File: src/rtl/serial_and_rx_if.sv
// Handshake bundle for serial_and_rx: the serial (a, b) beat stream going in,
// and the assembled word with its valid/ready pair coming out.
// With SERIAL_AND_RX_PARITY_EN defined, the bundle also carries q_par.
interface serial_and_rx_if #(
  parameter int WIDTH = 8
) ();

  logic             in_valid;
  logic             a;
  logic             b;
  logic             in_ready;
  logic [WIDTH-1:0] q;
  logic             q_valid;
  logic             q_ready;
`ifdef SERIAL_AND_RX_PARITY_EN
  logic             q_par;
`endif

  // The block itself: it consumes beats and produces words
  modport slave (
    input  in_valid,
    input  a,
    input  b,
    output in_ready,
    output q,
    output q_valid,
`ifdef SERIAL_AND_RX_PARITY_EN
    output q_par,
`endif
    input  q_ready
  );

  // The surrounding logic: it offers beats and takes words
  modport master (
    output in_valid,
    output a,
    output b,
    input  in_ready,
    input  q,
    input  q_valid,
`ifdef SERIAL_AND_RX_PARITY_EN
    input  q_par,
`endif
    output q_ready
  );

endinterface

File: src/rtl/serial_and_rx.sv
// serial_and_rx: collects WIDTH serial beats of (a, b), LSB first, into a word
// of a&b bits, then holds that word until the downstream side takes it.
// Optional feature: define SERIAL_AND_RX_PARITY_EN to add q_par, the XOR of
// all q bits. Without the macro the block has no q_par at all.
module serial_and_rx #(
  parameter int WIDTH = 8
) (
  input  logic          clk,
  input  logic          rst_n,
  input  logic          clr,
  serial_and_rx_if.slave bus
);

  // One extra bit so the counter can represent WIDTH itself
  localparam int CW = $clog2(WIDTH) + 1;

  typedef enum logic {
    COLLECT = 1'b0,
    HOLD    = 1'b1
  } state_t;

  state_t           r_state;
  state_t           w_nextState;
  logic [CW-1:0]    r_beatCount;
  logic [WIDTH-1:0] r_q;
  logic [WIDTH-1:0] w_qNext;
  logic             w_inReady;
  logic             w_qValid;
  logic             w_accept;
  logic             w_outTake;

  assign w_accept  = bus.in_valid && w_inReady;
  assign w_outTake = w_qValid && bus.q_ready;

  // State register; reset outranks clr, and both abandon any word in progress
  always_ff @(posedge clk) begin
    if (!rst_n || clr) begin
      r_state <= COLLECT;
    end else begin
      r_state <= w_nextState;
    end
  end

  // Next state: the beat that fills the top bit closes the word; a taken word reopens collection
  always_comb begin
    w_nextState = r_state;
    case (r_state)
      COLLECT: begin
        if (w_accept && (r_beatCount == CW'(WIDTH - 1))) begin
          w_nextState = HOLD;
        end
      end
      HOLD: begin
        if (w_outTake) begin
          w_nextState = COLLECT;
        end
      end
      default: w_nextState = COLLECT;
    endcase
  end

  // Outputs decoded from state; in_ready also drops while reset is asserted
  always_comb begin
    w_inReady = (r_state == COLLECT) && rst_n;
    w_qValid  = (r_state == HOLD);
  end

  // Place the incoming a&b bit at the slot selected by the beat counter
  always_comb begin
    w_qNext = r_q;
    for (int i = 0; i < WIDTH; i++) begin
      if (r_beatCount == CW'(i)) begin
        w_qNext[i] = bus.a & bus.b;
      end
    end
  end

  // Word and counter; a taken word is zeroed so the next one starts clean at bit 0
  always_ff @(posedge clk) begin
    if (!rst_n || clr) begin
      r_beatCount <= '0;
      r_q         <= '0;
    end else if (w_outTake) begin
      r_beatCount <= '0;
      r_q         <= '0;
    end else if (w_accept) begin
      r_beatCount <= r_beatCount + CW'(1);
      r_q         <= w_qNext;
    end
  end

  assign bus.in_ready = w_inReady;
  assign bus.q_valid  = w_qValid;
  assign bus.q        = r_q;
`ifdef SERIAL_AND_RX_PARITY_EN
  assign bus.q_par    = ^r_q;
`endif

endmodule

File: src/flat_wrapper.sv
// flat-port wrapper written by rule: the top's interface ports become plain ports
module serial_and_rx_flat 
#(
  parameter int WIDTH = 8
)
  (clk, rst_n, clr, bus_in_valid, bus_a, bus_b, bus_in_ready, bus_q, bus_q_valid, bus_q_ready);
  serial_and_rx_if #(.WIDTH(WIDTH)) bus_i ();
  input  logic clk;
  input  logic rst_n;
  input  logic clr;
  input wire logic [$bits(bus_i.in_valid)-1:0] bus_in_valid;
  input wire logic [$bits(bus_i.a)-1:0] bus_a;
  input wire logic [$bits(bus_i.b)-1:0] bus_b;
  output wire logic [$bits(bus_i.in_ready)-1:0] bus_in_ready;
  output wire logic [$bits(bus_i.q)-1:0] bus_q;
  output wire logic [$bits(bus_i.q_valid)-1:0] bus_q_valid;
  input wire logic [$bits(bus_i.q_ready)-1:0] bus_q_ready;
  assign bus_i.in_valid = bus_in_valid;
  assign bus_i.a = bus_a;
  assign bus_i.b = bus_b;
  assign bus_in_ready = bus_i.in_ready;
  assign bus_q = bus_i.q;
  assign bus_q_valid = bus_i.q_valid;
  assign bus_i.q_ready = bus_q_ready;
  serial_and_rx #(.WIDTH(WIDTH)) u_core (.clk(clk), .rst_n(rst_n), .clr(clr), .bus(bus_i));
endmodule
File: config.mk
export PLATFORM = ihp-sg13g2
export DESIGN_NAME = serial_and_rx_flat
export DESIGN_NICKNAME = d
export VERILOG_FILES = /design/src/rtl/serial_and_rx_if.sv /design/src/rtl/serial_and_rx.sv /design/src/flat_wrapper.sv
export SDC_FILE = /design/constraint.sdc
export NUM_CORES = 1
export LEC_CHECK = 0
export BUFFER_PORTS_ARGS = -buffer_cell sg13g2_buf_2
export CORE_AREA = 18 18 81 84
export DETAILED_ROUTE_END_ITERATION = 12
export DIE_AREA = 0 0 99 102
export HOLD_SLACK_MARGIN = 0.05
export RECOVER_POWER = 100
export REMOVE_ABC_BUFFERS = 1
export SLEW_MARGIN = 0
export SYNTH_ARGS = -nofsm -noshare
export SYNTH_HDL_FRONTEND = slang
export SYNTH_SLANG_ARGS = --single-unit
export TNS_END_PERCENT = 20
File: constraint.sdc
create_clock -name clk -period 1 [get_ports clk]
set_input_delay 0.15 -clock clk [delete_from_list [all_inputs] [get_ports clk]]
set_output_delay 0.15 -clock clk [all_outputs]
set_load 0.005 [all_outputs]
==> impl_metrics.csv, run 1 <==
group,metric,value,unit
sta,clock_skew,0.00428,ns
worst_setup_path,cp-end-kind,"flip-flop",
clocking,clk_latency,0.18,ns
clocking,cts_tree,"built",
final_layout,layout_commonest_cell,"buf_1",
floorplanning,design.die.area,10100,µm²
sta,drv_slew,0,
sta,hold_viol,0,
final_layout,instances_no_fill,116,
clocking,cts_buffers,3,
status,outcome,"finished clean",
worst_setup_path,crit_fanout,7,
worst_setup_path,cp_slowest_stage_delay,0.28,ns
floorplanning,tapCellCount,0,
sta,finalSetupTns,0,ns
floorplanning,start_util,33.6,%
sta,max_clock_freq,1090,MHz
sta,hold_slack,0.167,ns
yosys,ys_ff_latch,13,
clocking,root_buffer,"buf_2",
floorplanning,coreArea,4010,µm²
grt,grtUsageTotal,3.41,%
yosys,avgSynthCellArea,17.7,µm²
final_layout,multi_input_area,608,µm²
clocking,clk_pin_slew,0.08,ns
power,fin_total_pwr,0.000922,W
yosys,ys.flop_type,"dfrbpq_1",
yosys,synth_area_leaders,"dfrbpq_1 (47%), mux2_1 (12%), nor4_2 (8.1%), nor3_1 (8.1%), inv_1 (4.4%)",
floorplanning,dieHeight,102,µm
clocking,cts_max_level,1,
floorplanning,die_w,99,µm
clocking,cts.sinks,13,
drt,drt_iter0_drc,59,
floorplanning,io-pin-count,17,
sta,setup_viol_count_final,0,
power,leakage,149,nW
sta,slew_headroom,90.1,%
placement,dp_hpwl,1870,µm
sta,drv_fanout,0,
drt,wl_per_cell,19.5,µm
drt,vias,594,
worst_setup_path,worstSetupPathType,"reg2reg",
worst_setup_path,startpoint_type,"flip-flop",
worst_setup_path,path_cells,"inv_1 > nor4_2 > mux2_1",
flow_run,cap_violations,0,
placement,numPortBuffers,16,
yosys,ys_seq_area_share,47.2,%
worst_setup_path,cp.arrival,0.99,ns
grt,grt_pass1_wl,3790,µm
clocking,clk_path_buf_depth,2,
final_layout,regArea,639,µm²
sta,tightest_slew,0.248,ns
floorplanning,rows,17,
power,ir_drop,0.00243,V
yosys,synthCells,76,
yosys,synth_top_area_cell,"dfrbpq_1",
final_layout,nets,124,
grt,overflow,0,
hold_path,hp-class,"in2reg",
yosys,synth_top_area_share,47.2,%
final_layout,n_antenna_cell,0,
grt,antenna_found_initial,0,
yosys,synth_warnings,1,
placement,place_congestion,0.491,
worst_setup_path,critPathRequiredTime,1.07,ns
yosys,synth_area,1350,µm²
drt,drt_pre_antenna_iters,3,
grt,grt_max_degree,9,
grt,grt_pass1_vias,640,
sta,period_share,92.1,%
power,power_density,554,nW/µm²
drt,drc,0,
final_layout,layout-area-overhead-vs-synth,23.6,%
final_layout,drive_gt1_share,19.8,%
yosys,synth_cell_types,22,
sta,rsz0062_at_grt,"no",
placement,placed_cells,111,
drt,vias_per_cell,5.12,
sta,min_period,0.921,ns
worst_setup_path,slowest_stage,"dfrbpq_1",
clocking,hold_buffers,0,
drt,routed_wl,2260,µm
final_layout,nFillCells,265,
drt,ant_nets,0,
final_layout,layout_common_cells,"buf_1 (16), tiehi (13), inv_1 (12), dfrbpq_1 (12)",
[final timing paths]
| kind | endpoint | slack [ns] | depth (start not counted) | start |
|---|---|---|---|---|
| setup / recovery | u_core.bus.q[3] | 0.08 | 3 | u_core.r_beatCount[0] |
| hold / removal | u_core.r_beatCount[1] | 0.17 | 3 | bus_in_valid |
| setup reg to reg | u_core.bus.q[3] | 0.08 | 3 | u_core.r_beatCount[0] |
| hold reg to reg | u_core.r_beatCount[3] | 0.33 | 2 | u_core.r_beatCount[3] |
[synth_stat cells, drive strengths merged (2+ instances only)]
| cell | instances |
|---|---|
| nor4 | 6 |
| o21ai | 2 |
| or2 | 2 |
| nand2b | 3 |
| nand2 | 2 |
| dfrbpq | 13 |
| mux2 | 9 |
| buf | 3 |
| inv | 11 |
| nor3 | 13 |
| a21oi | 3 |
[metal layers]
metal | track usage (%) | up-vias | wire length, µm
Metal1 | - | 341 | -
Metal5 | 0 | - | 0
Metal2 | 8.60 | 253 | 1270
Metal3 | 5.35 | 0 | 991
Metal4 | 0 | 0 | 0
[where the power goes]
part	switching, W	internal (W)
registers	0.00000218	0.000698
clock network	0.000108	0.0000634
logic	0.0000283	0.0000230
[worst max-delay path, delay by kind of cell, from the launching register on]
family        cells  cell delay, ns
buf+inv           1            0.16
simple gates      1            0.19
flops             1            0.28
mux               1            0.19
[through the flow]
stage	setup WS, ns	utilization (%)	instance area (µm²)
after floorplan	-0.130	-	1390
after global placement	0.0342	40.5	1620
after detailed placement	-0.0162	40.5	1620
after CTS	0.0522	41.7	1670
after global routing	0.000321	41.5	1670
final	0.0787	41.5	1670
[state kept, by name, summed over array words and instances, names as in the netlist]
register / flops
u_core.bus.q: 8
u_core.r_beatCount: 4
u_core.bus.q_valid: 1
[area by class of cell]
class	instances	area share (%)
flip-flops and latches	13	38.3
multi-input cells	48	36.5
inverters	11	3.59
clock inverters	1	0.327
clock buffers	3	1.63
tie cells	13	5.66
repair buffers	27	13.9
[logic make-up (layout without fill, tap and decap cells)]
family / Yosys count / after routing / synth area share [%]
and+or+nand+nor: 33 / 33 / 28.0
buffers and inverters: 14 / 42 / 7.67
DFF: 13 / 13 / 47.2
muxes: 9 / 9 / 12.1
AOI/OAI and AO/OA: 5 / 5 / 3.36
other: 1 / 13 / 0.538
xor gates and xnor gates: 1 / 1 / 1.08
[repair_timing]
| item | CTS | global route |
|---|---|---|
| setup buffers | 1 | 0 |
| resized for setup | 0 | 3 |
| pin swaps | 0 | 3 |
| endpoints found under the setup margin | 4 | 9 |
Power figures use the tool's default switching activity.
==> inputs of run 2 (changes only) <==
--- a/config.mk
+++ b/config.mk
@@ -10,6 +10,7 @@
 export DETAILED_ROUTE_END_ITERATION = 12
 export DIE_AREA = 0 0 99 102
 export HOLD_SLACK_MARGIN = 0.05
+export PLACE_DENSITY = 0.53
 export RECOVER_POWER = 100
 export REMOVE_ABC_BUFFERS = 1
 export SLEW_MARGIN = 0
==> run 2 against run 1 <==
  * Clock-buffer cell count is the same
  * Fmax shrank 1.7%
  * Combinational power fell by 2%
  * Register-to-register slack got worse by 0.02 ns
  * Non-clock buffer count shrank 2
  * Clock skew is 0.0060 ns higher
  * Wire length down 3.8%
  * Core utilization is 0.63 points lower
  * First-iteration DRC count shrank 36%
  * Clock power hardly changed
==> impl_metrics.csv, run 2 (same netlist as run 1, synthesis figures left out) <==
group,metric,value,unit
final_layout,nets,122,
power,p_clk_share,18.8,%
worst_setup_path,worstSetupPathType,"reg2reg",
grt,antenna_found_initial,0,
power,p_int,0.000783,W
floorplanning,design.die.area,10100,µm²
clocking,hold_buffers,0,
clocking,cts_resized,0,
floorplanning,start_util,33.6,%
final_layout,drive_gt1_share,17.5,%
drt,drc,0,
final_layout,nFillCells,278,
grt,grtUsageTotal,3.27,%
status,outcome,"finished clean",
clocking,clk_path_buf_depth,2,
clocking,cts_buffers,3,
drt,routed_wl,2170,µm
final_layout,layout_common_cells,"buf_1 (15), dfrbpq_1 (13), tiehi (13), inv_1 (12), nor3_1 (12)",
final_layout,regArea,637,µm²
grt,grt_max_degree,9,
floorplanning,io-pin-count,17,
grt,grt_pass1_wl,3640,µm
placement,postPlaceCellArea,1620,µm²
worst_setup_path,cp-end-kind,"flip-flop",
worst_setup_path,reg2reg_depth,4,
hold_path,hold_end,"u_core.r_beatCount[1]",
hold_path,hp-start,"bus_in_valid",
worst_setup_path,r2r-end,"u_core.bus.q[0]",
floorplanning,tapCellCount,0,
floorplanning,die_w,99,µm
sta,tightest_slew,0.256,ns
grt,grt_pass1_vias,623,
drt,drt_iter0_drc,38,
hold_path,hold_depth,3,
drt,ant_nets,0,
grt,overflow,0,
hold_path,hp-class,"in2reg",
worst_setup_path,startpoint_type,"flip-flop",
clocking,postCtsSetupBuffers,0,
sta,min_period,0.937,ns
worst_setup_path,crit_fanout,8,
worst_setup_path,rr_startpoint,"u_core.bus.q_valid",
placement,dp_hpwl,1780,µm
final_layout,multi_input_area,601,µm²
sta,hold_viol,0,
sta,drv_fanout,0,
sta,period_share,93.7,%
worst_setup_path,path_cells,"nand3b_1 > buf_4 > nor4_1 > mux2_1",
flow_run,cap_violations,0,
power,ir_drop,0.00204,V
clocking,cts_tree,"built",
clocking,cts_max_level,1,
clocking,root_buffer,"buf_2",
drt,vias,572,
drt,wl_per_cell,19.1,µm
final_layout,layout_commonest_cell,"buf_1",
sta,slew_headroom,89.8,%
clocking,clk_pin_slew,0.08,ns
power,combPwrFrac,5.4,%
placement,place_congestion,0.490,
final_layout,final_util,40.9,%
power,seq_power_share,75.8,%
final_layout,largest_reg_flops,8,
floorplanning,coreArea,4010,µm²
sta,drv_slew,0,
worst_setup_path,cp.arrival,1.02,ns
drt,vias_per_cell,5.02,
clocking,cts.sinks,13,
sta,clock_skew,0.0103,ns
power,leakage,148,nW
final_layout,n_antenna_cell,0,
worst_setup_path,slowest_stage,"dfrbpq_1",
sta,max_clock_freq,1070,MHz
floorplanning,dieHeight,102,µm
clocking,clk_latency,0.18,ns
power,switching_power,0.000139,W
drt,drt_pre_antenna_iters,3,
placement,numPortBuffers,16,
power,p_sw_share,15.1,%
power,power_density,562,nW/µm²
floorplanning,rows,17,
worst_setup_path,cp_slowest_stage_delay,0.21,ns
final_layout,layout-area-overhead-vs-synth,21.7,%
sta,setup_viol_count_final,0,
worst_setup_path,critPathRequiredTime,1.08,ns
worst_setup_path,reg2reg_slack,0.06,ns
final_layout,finish.instance_area,1640,µm²
[run 2: cell types whose count changed in the layout (fill, tap and decap cells not counted), sizes merged]
cell	change
buf	-2
[run 2: metal layers]
metal	up-vias	wire length [µm]	GRT usage, %	part of all wire (%)
Metal2	239	1170	7.80	54
Metal5	-	0	0	0
Metal1	333	-	-	-
Metal4	0	0	0	0
Metal3	0	1000	5.50	46
[run 2: worst max path at each step]
stage	slack, ns	cells after the start	from	end
floorplan	-0.13	3	u_core.bus.q_valid	u_core.bus.q[0]
global placement	0.05	5	rst_n	u_core.bus.q[0]
detailed placement	0.04	5	rst_n	u_core.bus.q[0]
CTS	0.04	4	u_core.bus.q_valid	u_core.bus.q[0]
global route	-0.005	4	u_core.bus.q_valid	u_core.bus.q[4]
finish	0.06	4	u_core.bus.q_valid	u_core.bus.q[0]
[run 2: power by group through the flow]
stage,combinational (W),clock [W],sequential (W)
after floorplan,0.0000251,0,0.000715
after global placement,0.0000489,0,0.000714
after detailed placement,0.0000489,0,0.000714
after CTS,0.0000491,0.000184,0.000697
after global routing,0.0000559,0.000207,0.000695
final,0.0000502,0.000173,0.000698
[run 2: metrics by stage]
step | TNS (ns) | instances | worst slack [ns] | hold slack [ns] | total power, W
floorplan | -0.895 | 85 | -0.130 | 0.270 | 0.000740
global placement | 0 | 109 | 0.0546 | 0.339 | 0.000763
detailed placement | 0 | 109 | 0.0437 | 0.326 | 0.000763
CTS | 0 | 113 | 0.0433 | 0.163 | 0.000929
global route | -0.00523 | 114 | -0.00523 | 0.150 | 0.000957
finish | 0 | 114 | 0.0628 | 0.170 | 0.000922
[run 2: area by class of cell]
class                   instances  share of cell area (%)
flip-flops and latches         13                    38.8
multi-input cells              48                    36.6
repair buffers                 25                    13.2
tie cells                      13                    5.75
inverters                      11                    3.65
clock buffers                   3                    1.66
clock inverters                 1                   0.332
[run 2: worst max-delay path, delay by kind of cell (launching register included)]
kind	cells	cell delay [ns]
and+or+nand+nor	2	0.30
DFF	1	0.21
muxes	1	0.19
buffers and inverters	1	0.13
==> inputs of run 3 (changes only) <==
--- a/config.mk
+++ b/config.mk
@@ -5,12 +5,14 @@
 export SDC_FILE = /design/constraint.sdc
 export NUM_CORES = 1
 export LEC_CHECK = 0
+export ABC_AREA = 1
 export BUFFER_PORTS_ARGS = -buffer_cell sg13g2_buf_2
 export CORE_AREA = 18 18 81 84
+export CTS_CLUSTER_SIZE = 8
 export DETAILED_ROUTE_END_ITERATION = 12
 export DIE_AREA = 0 0 99 102
 export HOLD_SLACK_MARGIN = 0.05
-export PLACE_DENSITY = 0.53
+export PLACE_DENSITY = 0.5
 export RECOVER_POWER = 100
 export REMOVE_ABC_BUFFERS = 1
 export SLEW_MARGIN = 0
==> constraint.sdc (replaced) <==
create_clock -name clk -period 1.1 [get_ports clk]
set_input_delay 0.165 -clock clk [delete_from_list [all_inputs] [get_ports clk]]
set_output_delay 0.165 -clock clk [all_outputs]
set_load 0.005 [all_outputs]
==> run 3 against run 2 <==
  * Register-to-register slack improved by 0.03 ns
  * Critical path depth increased by 2
  * Via count increased by 1.9%
  * Core utilization decreased by 2.9 points
  * Non-clock buffer count decreased by 6
  * Sequential share of layout area increased by 2.9 points
  * Design area decreased by 7.0%
  * Sequential power decreased by 8.9%
  * Wire length decreased by 3.9%
  * Die area unchanged
  * Largest cell class unchanged
==> impl_metrics.csv, run 3 <==
group,metric,value,unit
power,fin_total_pwr,0.000841,W
power,p_int,0.000710,W
sta,drv_fanout,0,
yosys,synth_area_leaders,"dfrbpq_1 (51%), nand2_1 (9.9%), nor2b_1 (8.0%), nand2b_1 (6.5%), nand3_1 (6.5%)",
floorplanning,io-pin-count,17,
grt,grt_max_degree,9,
final_layout,layout_commonest_cell,"nand2_1",
yosys,ys_seq_area_share,50.9,%
final_layout,layout_common_cells,"nand2_1 (17), dfrbpq_1 (13), tiehi (13)",
sta,rsz0062_at_grt,"yes",
sta,clock_skew,0.00597,ns
worst_setup_path,cp.arrival,1.07,ns
final_layout,largest_reg_flops,8,
yosys,synth_top_area_share,50.9,%
floorplanning,design.die.area,10100,µm²
drt,vias,583,
power,switching_power,0.000131,W
placement,place_congestion,0.452,
drt,drc,0,
clocking,cts_tree,"built",
clocking,clk_path_buf_depth,2,
floorplanning,die_w,99,µm
clocking,cts_max_level,1,
yosys,synth_cell_types,13,
placement,post-place-ws,0.121,ns
clocking,clk_pin_slew,0.08,ns
sta,hold_slack,0.176,ns
placement,postPlaceCellArea,1500,µm²
grt,grtUsageTotal,3.26,%
final_layout,nets,131,
power,combPwrFrac,5.3,%
sta,slew_headroom,91.4,%
floorplanning,dieHeight,102,µm
worst_setup_path,startpoint_type,"flip-flop",
yosys,synthTopCellsByCount,"nand2_1 (17), dfrbpq_1 (13), nor2_1 (11), nor2b_1 (11)",
power,p_sw_share,15.5,%
floorplanning,tapCellCount,0,
sta,hold_viol,0,
sta,setup_viol_count_final,0,
worst_setup_path,slowest_stage,"dfrbpq_1",
worst_setup_path,timing.critical_path.mode_cell,"nor2b_1",
power,leakage,154,nW
flow_run,cap_violations,0,
drt,vias_per_cell,4.74,
worst_setup_path,critPathRequiredTime,1.16,ns
clocking,root_buffer,"buf_2",
drt,ant_nets,0,
yosys,yosysMostFrequentCell,"nand2_1",
drt,drt_iter0_drc,38,
grt,use_metal4,0,%
final_layout,finish.instance_area,1530,µm²
drt,drt_pre_antenna_iters,3,
grt,overflow,0,
hold_path,hp-class,"in2reg",
sta,max_clock_freq,997,MHz
yosys,avgSynthCellArea,14.2,µm²
yosys,synth_area,1250,µm²
grt,grt_use_metal3,4.94,%
placement,numPortBuffers,16,
floorplanning,coreArea,4010,µm²
worst_setup_path,path_cells,"inv_1 > nand3_1 > nor2b_1 > nand2_1 > nand2b_1 > nor2b_1",
power,p_clk_share,19.2,%
yosys,synth_top_area_cell,"dfrbpq_1",
yosys,ys.flop_type,"dfrbpq_1",
power,power_density,551,nW/µm²
drt,routed_wl,2090,µm
grt,busiest_layer,"Metal2",
clocking,hold_buffers,0,
grt,antenna_found_initial,0,
drt,wl_metal2,1210,µm
final_layout,n_antenna_cell,0,
drt,wl_per_cell,17.0,µm
clocking,postCtsSetupBuffers,0,
sta,setup_ws,0.0965,ns
final_layout,layout-area-overhead-vs-synth,22.1,%
floorplanning,rows,17,
drt,wl_metal3,846,µm
yosys,synthCells,88,
yosys,synth_warnings,1,
floorplanning,start_util,31.2,%
clocking,clk_latency,0.18,ns
final_layout,nFillCells,292,
sta,min_period,1.00,ns
power,ir_drop,0.00415,V
clocking,cts.sinks,13,
placement,dp_hpwl,1660,µm
sta,drv_slew,0,
yosys,ys_ff_latch,13,
grt,grt_pass1_wl,3490,µm
grt,grt_use_metal2,8.46,%
grt,grt_pass1_vias,577,
status,outcome,"finished clean",
worst_setup_path,crit_fanout,5,
worst_setup_path,cp_slowest_stage_delay,0.24,ns
final_layout,drive_gt1_share,10.6,%
power,seq_power_share,75.6,%
worst_setup_path,cp-end-kind,"flip-flop",
sta,period_share,91.2,%
sta,tightest_slew,0.216,ns
drt,wl_metal4,29,µm
clocking,cts_buffers,3,
worst_setup_path,worstSetupPathType,"reg2reg",
[run 3: cell types whose count changed in the layout (fill, tap and decap cells not counted), moves of 2 or more]
cell	delta
nand2_1	+15
nor3_1	-9
inv_1	-4
buf_4	-3
nand2b_1	+6
buf_1	-4
or2_1	-2
nor2_1	+10
mux2_1	-9
nor2b_1	+9
nor4_2	-5
nand3_1	+8
[run 3: metal layers]
metal | vias to the layer above | share of wire, %
Metal4 | 0 | 1.4
Metal2 | 236 | 58
Metal1 | 343 | -
Metal5 | - | 0
Metal3 | 4 | 40
[run 3: through the flow]
stage | cells | utilization [%] | setup TNS (ns)
floorplan | 100 | - | 0
global placement | 119 | 37.5 | 0
detailed placement | 119 | 37.5 | 0
CTS | 123 | 38.3 | 0
global route | 123 | 38.1 | -0.256
finish | 123 | 38.1 | 0
[run 3: what timing repair did]
action                     in CTS  in global routing
resized for setup               0                  1
hold endpoints to repair        0                  0
setup endpoints to repair       0                  9
[run 3: cells by family after synthesis]
group	after synthesis	synth area share, %
compound gates	6	4.79
xor+xnor	1	1.16
buf+inv	7	3.05
flops	13	50.9
other cells	1	0.581
simple gates	60	39.5
[run 3: area by class of cell]
cell class                      instances  area, µm²  area share (%)
Clock buffer                            3       27.2            1.78
Clock inverter                          1       5.44           0.357
Inverter                                7       38.1            2.50
Multi-Input combinational cell         67        572            37.5
Sequential cell                        13        637            41.7
Tie cell                               13       94.3            6.18
Timing Repair Buffer                   19        152            9.99
[run 3: path summary, 6_finish.rpt]
check	from	endpoint	slack, ns	depth (start not counted)
worst min-delay path	rst_n	u_core.bus.q_valid	0.18	3
worst max-delay path	u_core.bus.q_valid	u_core.bus.q[4]	0.1	6
worst min register to register	u_core.bus.q[7]	u_core.bus.q[7]	0.30	2
worst max register to register	u_core.bus.q_valid	u_core.bus.q[4]	0.1	6
[run 3: power groups by stage]
stage | Sequential [W] | Clock, W | Combinational [W]
floorplan | 0.000650 | 0 | 0.0000270
global placement | 0.000651 | 0 | 0.0000437
detailed placement | 0.000651 | 0 | 0.0000436
CTS | 0.000635 | 0.000170 | 0.0000440
global route | 0.000633 | 0.000190 | 0.0000504
finish | 0.000636 | 0.000161 | 0.0000442
[run 3: worst max-delay path, delay by kind of cell (launching register included)]
| family | cells | cell delay (ns) |
|---|---|---|
| buffers and inverters | 1 | 0.06 |
| DFF | 1 | 0.24 |
| and+or+nand+nor | 5 | 0.60 |
